==> src/rtl/reg_pipe_line.sv <==
// Parametrised register delay line with per-stage valid bits, advance enable and flush.
// Optional output register stage enabled by defining REG_PIPE_OUT_REG_EN.
module reg_pipe_line #(
    parameter int WIDTH = 8,
    parameter int DEPTH = 4
) (
    input  logic                         clk,
    input  logic                         rst,
    input  logic                         en,
    input  logic                         flush,
    input  logic                         in_valid,
    input  logic [WIDTH-1:0]             in_data,
    output logic                         out_valid,
    output logic [WIDTH-1:0]             out_data,
    output logic [WIDTH-1:0]             tap_data,
    output logic [$clog2(DEPTH+1)-1:0]   occupancy
);

    localparam int OCC_W = $clog2(DEPTH+1);

    logic [WIDTH-1:0] data_q [DEPTH];
    logic [DEPTH-1:0] vld_q;
    logic [OCC_W-1:0] occ_q;

    always_ff @(posedge clk) begin
        if (rst) begin
            for (int i = 0; i < DEPTH; i++) begin
                data_q[i] <= '0;
            end
            vld_q <= '0;
            occ_q <= '0;
        end else if (flush) begin
            // data is kept so a flushed pipe still shows its last word on out_data
            vld_q <= '0;
            occ_q <= '0;
        end else if (en) begin
            data_q[0] <= in_data;
            vld_q[0]  <= in_valid;
            for (int i = 1; i < DEPTH; i++) begin
                data_q[i] <= data_q[i-1];
                vld_q[i]  <= vld_q[i-1];
            end
            occ_q <= occ_q + OCC_W'(in_valid) - OCC_W'(vld_q[DEPTH-1]);
        end
    end

    assign tap_data  = data_q[0];
    assign occupancy = occ_q;

`ifdef REG_PIPE_OUT_REG_EN
    // output register reloads every edge, independent of en
    always_ff @(posedge clk) begin
        if (rst) begin
            out_data  <= '0;
            out_valid <= 1'b0;
        end else begin
            out_data  <= data_q[DEPTH-1];
            out_valid <= flush ? 1'b0 : vld_q[DEPTH-1];
        end
    end
`else
    assign out_data  = data_q[DEPTH-1];
    assign out_valid = vld_q[DEPTH-1];
`endif

endmodule

==> config.mk <==
export PLATFORM = asap7
export DESIGN_NAME = reg_pipe_line
export DESIGN_NICKNAME = d
export VERILOG_FILES = /design/src/rtl/reg_pipe_line.sv
export SDC_FILE = /design/constraint.sdc
export NUM_CORES = 1
export LEC_CHECK = 0
export BUFFER_PORTS_ARGS = -buffer_cell BUFx2_ASAP7_75t_R
export CAP_MARGIN = 20
export CORE_MARGIN = 3
export CORE_UTILIZATION = 62
export CORNER = BC
export CTS_BUF_LIST = BUFx8_ASAP7_75t_R
export CTS_CLUSTER_DIAMETER = 20
export DETAILED_ROUTE_END_ITERATION = 7
export PLACE_DENSITY = 0.95
export SYNTH_ARGS = -nofsm -noshare
export SYNTH_HDL_FRONTEND = slang
export SYNTH_SLANG_ARGS = --single-unit
==> constraint.sdc <==
# times in ps, capacitances in fF
create_clock -name clk -period 310 [get_ports clk]
set_input_delay 62 -clock clk [delete_from_list [all_inputs] [get_ports clk]]
set_output_delay 62 -clock clk [all_outputs]
set_load 1 [all_outputs]
==> reports/summary.txt, run 1 <==
Vertical extent of the die = 12.2 um
Placed standard-cell area = 26.2 um2
Layout net count = 212
Critical path class = reg -> out
LEAKAGE = 16.9 nW
Setup repair after global routing missed its margin = false
Clock period minus final worst setup slack = 180 ps
Length of routed wiring on M2 = 134 um
Pin count of the biggest net entering global routing = 35
Share of final-layout standard cells stronger than drive strength 1 = 34.5%
CP Cell Sequence = INVx1 -> BUFx2
Count of final setup violators = 0
Startpoint of the worst register-to-register path = occupancy[0]
FF+latch count, synth = 39
Mapped Area = 23.7 um2
Routed wire length on M4 = 65 um
M2 Resource Use GR = 6.15%
Maximum vdd drop = 4.84 mV
Clock Sink Count = 39
Maximum single-stage delay on the critical path = 48 ps
Number of remaining DRC errors = 0
Residual antenna-violating net count after detailed routing = 0
I/O pin total = 33
Number of stages on the worst setup path = 2
Starting utilization of the core area = 68.4%
CORE AREA = 34.6 um2
Vias post-DR = 1519
Worst path slowest cell = DFFHQNx1_ASAP7_75t_R
Critical path startpoint category = register
First-pass detailed-route iteration total = 2
Count of maximum capacitance violations = 0
Clock buffers created by TritonCTS = 5
Finished Core Util = 79.1%
Number of cells on the worst hold path = 1
Clock tree from TritonCTS = built
M3 track demand over resource = 6.69%
Classification of the worst-slack hold path = reg -> reg
Net count of the mapped netlist = 183
CP top delay family = flip-flops
Global-route wire length before repair = 681 um
Final sum of negative setup slack = 0 ps
Min-Delay Endpoint = data_q[3][1]
Required @ worst endpoint = 248 ps
Maximum clock path buffer count = 2
Source of the worst hold timing path = data_q[2][1]
Commonest register cell after synthesis = DFFHQNx1_ASAP7_75t_R
Final weighted congestion in routability-driven placement = 0.469
Wire length on M3 = 200 um
Rows = 21
Actual slew at the worst max-slew pin = 71.6 ps
Crit path buf inv count = 2
Run status = finished clean
Pwr Density = 14200 mW/mm2
Post-synthesis sequential area ratio = 48.1%
Final wirelength = 421 um
Root Driver = BUFx8_ASAP7_75t_R
Capture point of the worst reg-to-reg path = occupancy[2]
H-tree Lvls = 2
Global Route Usage Sum = 3.54%
Growth of design area from synthesis to finish = 15.6%
Clock insertion delay at the later pin of the skew report = 36 ps
Slew margin rel. = 77.6%
Resized cells post-CTS = 0
Max frequency = 5570 MHz
Worst endpoint data arrival time = 118 ps
GR M4 Demand/Resource = 3.32%
Routed length per placed instance = 1.74 um
Count of antenna diodes in the layout = 0
Count of final hold-check violations = 0
Setup clock skew after layout = 1.57 ps
Final period util = 57.9%
Total die area = 148 um2
Final Max Slew Viols = 0
Hold Buf Count CTS = 0
Async S/R FF share, synth = 0%
Depth of the worst register-to-register path = 4
Number of global-route vias before repair = 1470
Port buffer count = 32
Slack of the worst reg-to-reg path = 175 ps
Syn. warnings = 1
Via-to-Cell Ratio = 6.28
Count of different cell masters after synthesis = 21
Worst Setup End Kind = output port
Most used routing layer in global routing = M3
Clock slew seen by the registers of the worst setup and hold paths = 12 ps
Final HPWL DP = 324 um
Die width = 12.2 um
Mapped Cells = 170
Post-route cell area = 27.4 um2
Post CTS Setup Buffer Count = 0
Global-route congestion overflow total = 0
Crit path max fanout = 5
Number of design-rule violations left by the first detailed-router iteration = 53
Mean cell area of the mapped netlist = 0.139 um2
-- synth_stat cells (2+ instances only) --
| library cell | count | area share (%) |
|---|---|---|
| BUFx3_ASAP7_75t_R | 3 | 1.1 |
| OR3x4_ASAP7_75t_R | 4 | 2.2 |
| DFFHQNx1_ASAP7_75t_R | 39 | 48 |
| OR3x2_ASAP7_75t_R | 2 | 0.86 |
| BUFx6f_ASAP7_75t_R | 4 | 2.5 |
| OA21x2_ASAP7_75t_R | 9 | 3.9 |
| AND4x1_ASAP7_75t_R | 2 | 0.86 |
| OAI21x1_ASAP7_75t_R | 34 | 17 |
| AND3x1_ASAP7_75t_R | 3 | 1.1 |
| NAND2x1_ASAP7_75t_R | 4 | 1.5 |
| OR3x1_ASAP7_75t_R | 20 | 7.4 |
| OA211x2_ASAP7_75t_R | 6 | 3.0 |
| BUFx2_ASAP7_75t_R | 5 | 1.5 |
| INVx1_ASAP7_75t_R | 26 | 4.8 |
| AND2x2_ASAP7_75t_R | 2 | 0.74 |
| AO21x1_ASAP7_75t_R | 2 | 0.74 |
-- state kept, by name, summed over array words and instances (netlist names) --
register	cells
data_q	32
vld_q	4
occupancy	3
-- placed cells by master, fill, tap and decap left out, types with 3 or more instances in the layout --
| master | instances |
|---|---|
| OAI21x1_ASAP7_75t_R | 34 |
| OR3x4_ASAP7_75t_R | 4 |
| BUFx2_ASAP7_75t_R | 32 |
| OA21x2_ASAP7_75t_R | 9 |
| OR3x1_ASAP7_75t_R | 20 |
| NAND2x1_ASAP7_75t_R | 4 |
| OA211x2_ASAP7_75t_R | 6 |
| AND3x1_ASAP7_75t_R | 3 |
| BUFx8_ASAP7_75t_R | 5 |
| DFFHQNx1_ASAP7_75t_R | 39 |
| INVx1_ASAP7_75t_R | 26 |
-- cell families after synthesis --
logic type,Yosys count,share of synthesized area (%)
AO/OA/AOI/OAI,52,24.8
AND/OR/NAND/NOR,40,16.5
flip-flops,39,48.1
buffers and inverters,38,9.92
XOR/XNOR,1,0.678
-- layout make-up --
class	instances	area, um2
sequential	39	11.4
multi-input combinational	93	9.94
fill	151	7.25
timing repair buffer	34	2.57
tap	42	1.22
inverter	26	1.14
clock buffer	5	0.875
clock inverter	3	0.233
-- through the flow --
step | setup slack, ps | hold slack, ps | total power, mW | cells
after floorplan | 142 | 33.3 | 0.240 | 170
after global placement | 106 | 33.9 | 0.247 | 234
after detailed placement | 104 | 34.1 | 0.248 | 234
after CTS | 130 | 33.3 | 0.390 | 242
after global routing | 127 | 32.2 | 0.398 | 242
final | 130 | 32.8 | 0.390 | 242
-- worst max path at each step --
| stage | from | slack (ps) | endpoint |
|---|---|---|---|
| after floorplan | rst | 142 | data_q[2][0] |
| after global placement | en | 106 | data_q[0][5] |
| after detailed placement | en | 104 | data_q[0][4] |
| after CTS | vld_q[3] | 130 | out_valid |
| after global routing | occupancy[0] | 127 | occupancy[0] |
| final | occupancy[0] | 130 | occupancy[0] |
-- metal layers --
layer	vias to the layer above	part of all wire (%)
M7	-	0
M6	0	0
M5	0	4.8
M4	24	15
M3	76	48
M2	799	32
M1	620	-
-- report_power, final --
group / internal (mW) / switching (mW)
logic: 0.0168 / 0.0192
registers: 0.199 / 0.00693
clock network: 0.0780 / 0.0700
No activity file was read; power rests on OpenSTA's default activity.
==> run 2: changes to the inputs <==
Settings changed: ABC_AREA set to 1, CORE_UTILIZATION 62 to 51, PLACE_DENSITY 0.95 to 0.9.
Clock period 310 ps to 145 ps, I/O delays scaled along.
==> reports/summary.txt, run 2 <==
Count of final setup violators = 0 (unchanged)
Clock buffers created by TritonCTS = 5 (unchanged)
Count of maximum capacitance violations = 0 (unchanged)
Leading cell type by number of instances after synthesis = DFFHQNx1_ASAP7_75t_R
Via-to-Cell Ratio = 6.12 (-2.5%)
Post-synthesis sequential area ratio = 51.4% (+3.4 points)
Count of antenna diodes in the layout = 0 (unchanged)
Count of final hold-check violations = 0 (unchanged)
Maximum clock path buffer count = 2 (unchanged)
Routed length per placed instance = 1.77 um (+1.8%)
Clock insertion delay at the later pin of the skew report = 35 ps (about the same)
Total die area = 158 um2 (+6.8%)
Root Driver = BUFx8_ASAP7_75t_R
Sw Share = 22.3% (-2.3 points)
Net count of the mapped netlist = 164 (-10%)
Final sum of negative setup slack = 0 ps (unchanged)
CP Cell Sequence = INVx2 -> BUFx6f -> BUFx6f
Layout net count = 202 (-4.7%)
Number of global-route vias before repair = 1408 (-4.2%)
Actual slew at the worst max-slew pin = 38.5 ps (-33.1 ps)
Run status = finished clean
Commonest register cell after synthesis = DFFHQNx1_ASAP7_75t_R
Mapped Cells = 151 (-11%)
Final Total Pwr = 0.798 mW (+100%)
Required @ worst endpoint = 116 ps (-132 ps)
Fillers = 198 (+31%)
Mapped Area = 22.1 um2 (-6.5%)
FF+latch count, synth = 39 (unchanged)
Clock tree from TritonCTS = built
I/O pin total = 33 (unchanged)
CORE AREA = 40.6 um2 (+17%)
Die width = 12.6 um (+3.4%)
Cell type with the highest aggregate area in the netlist = DFFHQNx1_ASAP7_75t_R
Clock network power share = 36.7% (-1.3 points)
Final Max Slew Viols = 0 (unchanged)
Growth of design area from synthesis to finish = 21.2%
Share of final-layout standard cells stronger than drive strength 1 = 49.5% (+15 points)
Critical path class = reg -> out
Residual antenna-violating net count after detailed routing = 0 (unchanged)
First-pass detailed-route iteration total = 2 (unchanged)
Async S/R FF share, synth = 0% (unchanged)
Mean cell area of the mapped netlist = 0.146 um2 (+5.2%)
Setup clock skew after layout = 1.14 ps (-0.433 ps)
Final HPWL DP = 323 um (-0.28%)
Max frequency = 7040 MHz
Worst endpoint data arrival time = 113 ps (-4 ps)
Clock period minus final worst setup slack = 142 ps
Worst Setup End Kind = output port
Critical path startpoint category = register
Proportion of power drawn by flip-flops and latches = 53.2% (+0.4 points)
Number of remaining DRC errors = 0 (unchanged)
Rows = 23 (+9.5%)
Maximum single-stage delay on the critical path = 42 ps (-6 ps)
Starting utilization of the core area = 54.5% (-14 points)
Global-route wire length before repair = 666 um (-2.2%)
Final wirelength = 418 um (-0.71%)
Crit path max fanout = 3 (-2)
Vertical extent of the die = 12.6 um (+3.4%)
Pin count of the biggest net entering global routing = 35 (unchanged)
Commonest cells after routing, fill and taps aside = INVx1_ASAP7_75t_R (39), DFFHQNx1_ASAP7_75t_R (37), BUFx2_ASAP7_75t_R (31), AO32x2_ASAP7_75t_R (30), BUFx6f_ASAP7_75t_R (6)
Classification of the worst-slack hold path = in -> reg
Final weighted congestion in routability-driven placement = 0.496 (+5.7%)
Net load switching power = 0.178 mW (+85%)
Top reg by flops = data_q
LEAKAGE = 16.8 nW (-0.19%)
Pwr Density = 29800 mW/mm2 (+110%)
Clock Sink Count = 39 (unchanged)
Hold Buf Count CTS = 0 (unchanged)
CP dominant cell by count = BUFx6f_ASAP7_75t_R
Worst path slowest cell = DFFHQNx1_ASAP7_75t_R
Final period util = 98.0%
Global-route congestion overflow total = 0 (unchanged)
Design internal power = 0.620 mW (+110%)
Port buffer count = 32 (unchanged)
Syn. warnings = 1 (unchanged)
Post-route cell area = 26.8 um2 (-2.0%)
Area share of the largest cell type after synthesis = 51.4% (+3.4 points)
Ranking of synthesized cells by area = DFFHQNx1_ASAP7_75t_R (51%), AO32x2_ASAP7_75t_R (18%), INVx1_ASAP7_75t_R (7.3%)
H-tree Lvls = 2 (unchanged)
Vias post-DR = 1444 (-4.9%)
Share of total power in combinational logic = 10.2% (+0.9 points)
Max reg flops = 32 (unchanged)
Placed standard-cell area = 25.1 um2 (-4.3%)
Number of design-rule violations left by the first detailed-router iteration = 56 (+5.7%)
Maximum vdd drop = 10.8 mV (+120%)
Global Route Usage Sum = 3.20% (-0.34 points)
Commonest non-fill, non-tap cell in the layout = INVx1_ASAP7_75t_R
Slew margin rel. = 88.0% (+10 points)
Count of different cell masters after synthesis = 22 (+4.8%)
Most numerous cell types in the synthesized netlist = DFFHQNx1_ASAP7_75t_R (39), INVx1_ASAP7_75t_R (37), AO32x2_ASAP7_75t_R (30)
Clock slew seen by the registers of the worst setup and hold paths = 12 ps (about the same)
Tightest hold margin = 11.4 ps (-21.4 ps)
-- run 2: final timing paths --
kind / to / depth (start not counted) / from / slack [ps]
setup reg to reg: occupancy[1] / 6 / occupancy[0] / 7
setup / recovery: occupancy[1] / 3 / occupancy[1] / 3
hold / removal: data_q[0][0] / 2 / in_data[0] / 11
hold reg to reg: data_q[3][6] / 2 / data_q[3][6] / 44
-- run 2: critical path, delay by kind of cell (launching register included) --
family	cells	cell delay, ps
flip-flops	1	42
buffers and inverters	3	35
-- run 2: stage by stage --
| stage | setup slack [ps] | instances | utilization [%] |
|---|---|---|---|
| 6_report | 2.88 | 236 | 66.0 |
| 5_1_grt | -0.451 | 236 | 66.0 |
| 4_1_cts | 0.315 | 233 | 65.1 |
| 3_5_place_dp | 4.66 | 223 | 61.9 |
| 3_3_place_gp | 8.72 | 223 | 61.9 |
| 2_1_floorplan | 9.86 | 151 | - |
-- run 2: logic make-up (layout without fill, tap and decap cells) --
kind of cell,after synthesis,count (layout),synth area share [%]
buffers and inverters,51,90,14.0
XOR/XNOR,3,3,2.24
AO/OA/AOI/OAI,45,45,25.6
flip-flops,39,39,51.4
AND/OR/NAND/NOR,13,13,6.72
-- run 2: layout make-up --
class,count,area [um2],area share (%)
flip-flops and latches,39,11.4,42.5
inverters,40,1.82,6.80
clock buffers,5,0.875,3.26
repair buffers,42,3.57,13.3
well taps,46,1.34,5.01
multi-input cells,61,7.64,28.5
clock inverters,3,0.146,0.544
-- run 2: timing repair --
action,CTS,global route
setup endpoints to repair,3,2
setup buffers,2,3
resized for setup,3,3
-- run 2: power by group through the flow --
stage / Clock [mW] / Sequential (mW) / Combinational, mW
final: 0.293 / 0.424 / 0.0810
after global routing: 0.307 / 0.424 / 0.0853
after CTS: 0.296 / 0.425 / 0.0784
after detailed placement: 0 / 0.437 / 0.0754
after global placement: 0 / 0.437 / 0.0738
after floorplan: 0 / 0.437 / 0.0604
-- run 2: per-layer routing --
| metal | routed length [um] | vias to the layer above | global-route usage (%) |
|---|---|---|---|
| M2 | 133 | 761 | 5.73 |
| M7 | 0 | - | 0 |
| M3 | 200 | 72 | 6.04 |
| M5 | 19 | 0 | 1.22 |
| M4 | 64 | 16 | 2.77 |
| M1 | - | 595 | - |
| M6 | 0 | 0 | 0 |
==> run 3: changes to the inputs <==
Settings changed: CORE_MARGIN 3 to 1, CORE_UTILIZATION 51 to 40, PLACE_DENSITY 0.9 to 0.74.
Clock period 145 ps to 140 ps, I/O delays scaled along.
==> reports/summary.txt, run 3 (synthesized netlist as in run 2, its figures left out) <==
Run status = finished clean
CORE AREA = 53.9 um2 (+33%)
Count of maximum capacitance violations = 0 (unchanged)
Clock insertion delay at the later pin of the skew report = 35 ps (about the same)
Total die area = 89.0 um2 (-44%)
Final weighted congestion in routability-driven placement = 0.526 (+6.2%)
Starting utilization of the core area = 41.0% (-13 points)
Final sum of negative setup slack = 0 ps (unchanged)
Top reg by flops = data_q
Slew margin rel. = 86.8% (-1.1 points)
Commonest non-fill, non-tap cell in the layout = INVx1_ASAP7_75t_R
Residual antenna-violating net count after detailed routing = 0 (unchanged)
Die width = 9.44 um (-25%)
Count of antenna diodes in the layout = 0 (unchanged)
Fillers = 273 (+38%)
Global-route congestion overflow total = 0 (unchanged)
Multi-input gate area = 7.64 um2 (unchanged)
Final period util = 96.9%
Port buffer count = 32 (unchanged)
Source of the worst hold timing path = in_data[0]
Pwr Density = 31000 mW/mm2 (+4.2%)
Actual slew at the worst max-slew pin = 42.1 ps (+3.64 ps)
Depth of the worst register-to-register path = 6 (unchanged)
Number of design-rule violations left by the first detailed-router iteration = 40 (-29%)
Vias post-DR = 1438 (-0.42%)
Clock slew seen by the registers of the worst setup and hold paths = 12 ps (about the same)
Setup clock skew after layout = 1.33 ps (+0.191 ps)
Final setup slack of the worst path = 4.31 ps (+1.43 ps)
Final Max Slew Viols = 0 (unchanged)
Final HPWL DP = 240 um (-26%)
Required @ worst endpoint = 112 ps (-4 ps)
Count of final hold-check violations = 0 (unchanged)
LEAKAGE = 16.8 nW (about the same)
Growth of design area from synthesis to finish = 22.7%
Root Driver = BUFx8_ASAP7_75t_R
Clock buffers created by TritonCTS = 5 (unchanged)
I/O pin total = 33 (unchanged)
Worst path slowest cell = DFFHQNx1_ASAP7_75t_R
H-tree Lvls = 2 (unchanged)
Global Route Usage Sum = 4.99% (+1.8 points)
Maximum vdd drop = 7.94 mV (-27%)
Commonest cells after routing, fill and taps aside = INVx1_ASAP7_75t_R (38), DFFHQNx1_ASAP7_75t_R (37), BUFx2_ASAP7_75t_R (31), AO32x2_ASAP7_75t_R (30), BUFx3_ASAP7_75t_R (9)
Critical path class = reg -> out
Number of cells on the worst hold path = 2 (unchanged)
Share of final-layout standard cells stronger than drive strength 1 = 50.5% (+1.0 points)
Number of global-route vias before repair = 1360 (-3.4%)
Pre-CTS WS = 1.11 ps (-3.55 ps)
CP Cell Sequence = INVx2 -> BUFx2
Slack of the worst reg-to-reg path = 5 ps (-3 ps)
Maximum clock path buffer count = 2 (unchanged)
Via-to-Cell Ratio = 5.85 (-4.5%)
Global-route wire length before repair = 571 um (-14%)
Post-Place Cells = 236 (+5.8%)
CP top delay family = flip-flops
Number of standard cells in the layout, taps in and fillers out = 246 (+4.2%)
Count of final setup violators = 0 (unchanged)
Capture point of the worst reg-to-reg path = occupancy[1]
Startpoint of the worst register-to-register path = vld_q[3]
Final wirelength = 338 um (-19%)
Rows = 27 (+17%)
Hold Buf Count CTS = 0 (unchanged)
Combined flip-flop and latch cell area = 11.4 um2 (unchanged)
Pin count of the biggest net entering global routing = 33 (-5.7%)
Crit path max fanout = 4 (+1)
Number of remaining DRC errors = 0 (unchanged)
Min-Delay Endpoint = data_q[0][0]
Maximum single-stage delay on the critical path = 42 ps (about the same)
Classification of the worst-slack hold path = in -> reg
Max reg flops = 32 (unchanged)
Max frequency = 7370 MHz
Vertical extent of the die = 9.44 um (-25%)
Worst Setup End Kind = output port
Worst endpoint data arrival time = 108 ps (-5 ps)
Clock period minus final worst setup slack = 136 ps
Routed length per placed instance = 1.37 um (-22%)
Clock Sink Count = 39 (unchanged)
Clock tree from TritonCTS = built
Setup repair after global routing missed its margin = false
Crit path buf inv count = 2 (-1)
First-pass detailed-route iteration total = 3 (+1)
Layout net count = 204 (+0.99%)
Critical path startpoint category = register
run 3: worst max path at each step:
stage	start	endpoint	depth (start not counted)
floorplan	vld_q[3]	occupancy[1]	5
global placement	vld_q[3]	occupancy[1]	5
detailed placement	vld_q[3]	occupancy[1]	5
CTS	vld_q[3]	out_valid	3
global route	occupancy[0]	occupancy[1]	6
finish	occupancy[1]	occupancy[1]	2
run 3: worst register-to-register path, stage by stage (launching register included):
cell	delay (ps)
DFFHQNx2_ASAP7_75t_R	47
BUFx6f_ASAP7_75t_R	18
XOR2x1_ASAP7_75t_R	20
NAND3x1_ASAP7_75t_R	20
NAND2x1_ASAP7_75t_R	9
AOI21x1_ASAP7_75t_R	11
AOI21x1_ASAP7_75t_R	8
run 3: report_power, final:
part,leakage (nW),switching [mW],total (mW),internal (mW)
Combinational,9.47,0.0439,0.0836,0.0397
Clock,0.875,0.149,0.319,0.171
Sequential,6.50,0.00422,0.439,0.435
run 3: final cells by class:
| cell class | instances | area share, % |
|---|---|---|
| well taps | 54 | 5.80 |
| multi-input cells | 61 | 28.2 |
| clock inverters | 3 | 0.699 |
| clock buffers | 5 | 3.22 |
| flip-flops and latches | 39 | 42.0 |
| repair buffers | 44 | 13.4 |
| inverters | 40 | 6.72 |
run 3: repair_timing:
item | in CTS | in global routing
pin swaps | 0 | 2
endpoints found under the setup margin | 3 | 2
gates resized for setup | 5 | 2
setup buffers | 3 | 2
run 3: metal layers:
layer  wire, um  GRT usage (%)  up-vias
M1            -              -      599
M2          137           10.9      751
M3          151           8.59       75
M4           38           3.38       13
M5           11           1.74        0
M6            0              0        0
M7            0              0        -
run 3: metrics by stage:
stage               utilization, %  total power [mW]  area, um2  hold WS (ps)
floorplan                        -             0.515       22.1          36.8
global placement              47.7             0.533       25.7          42.8
detailed placement            47.7             0.533       25.7          43.0
CTS                           50.1             0.845       27.0          9.24
global route                  50.3             0.862       27.1          7.84
finish                        50.3             0.842       27.1          9.70
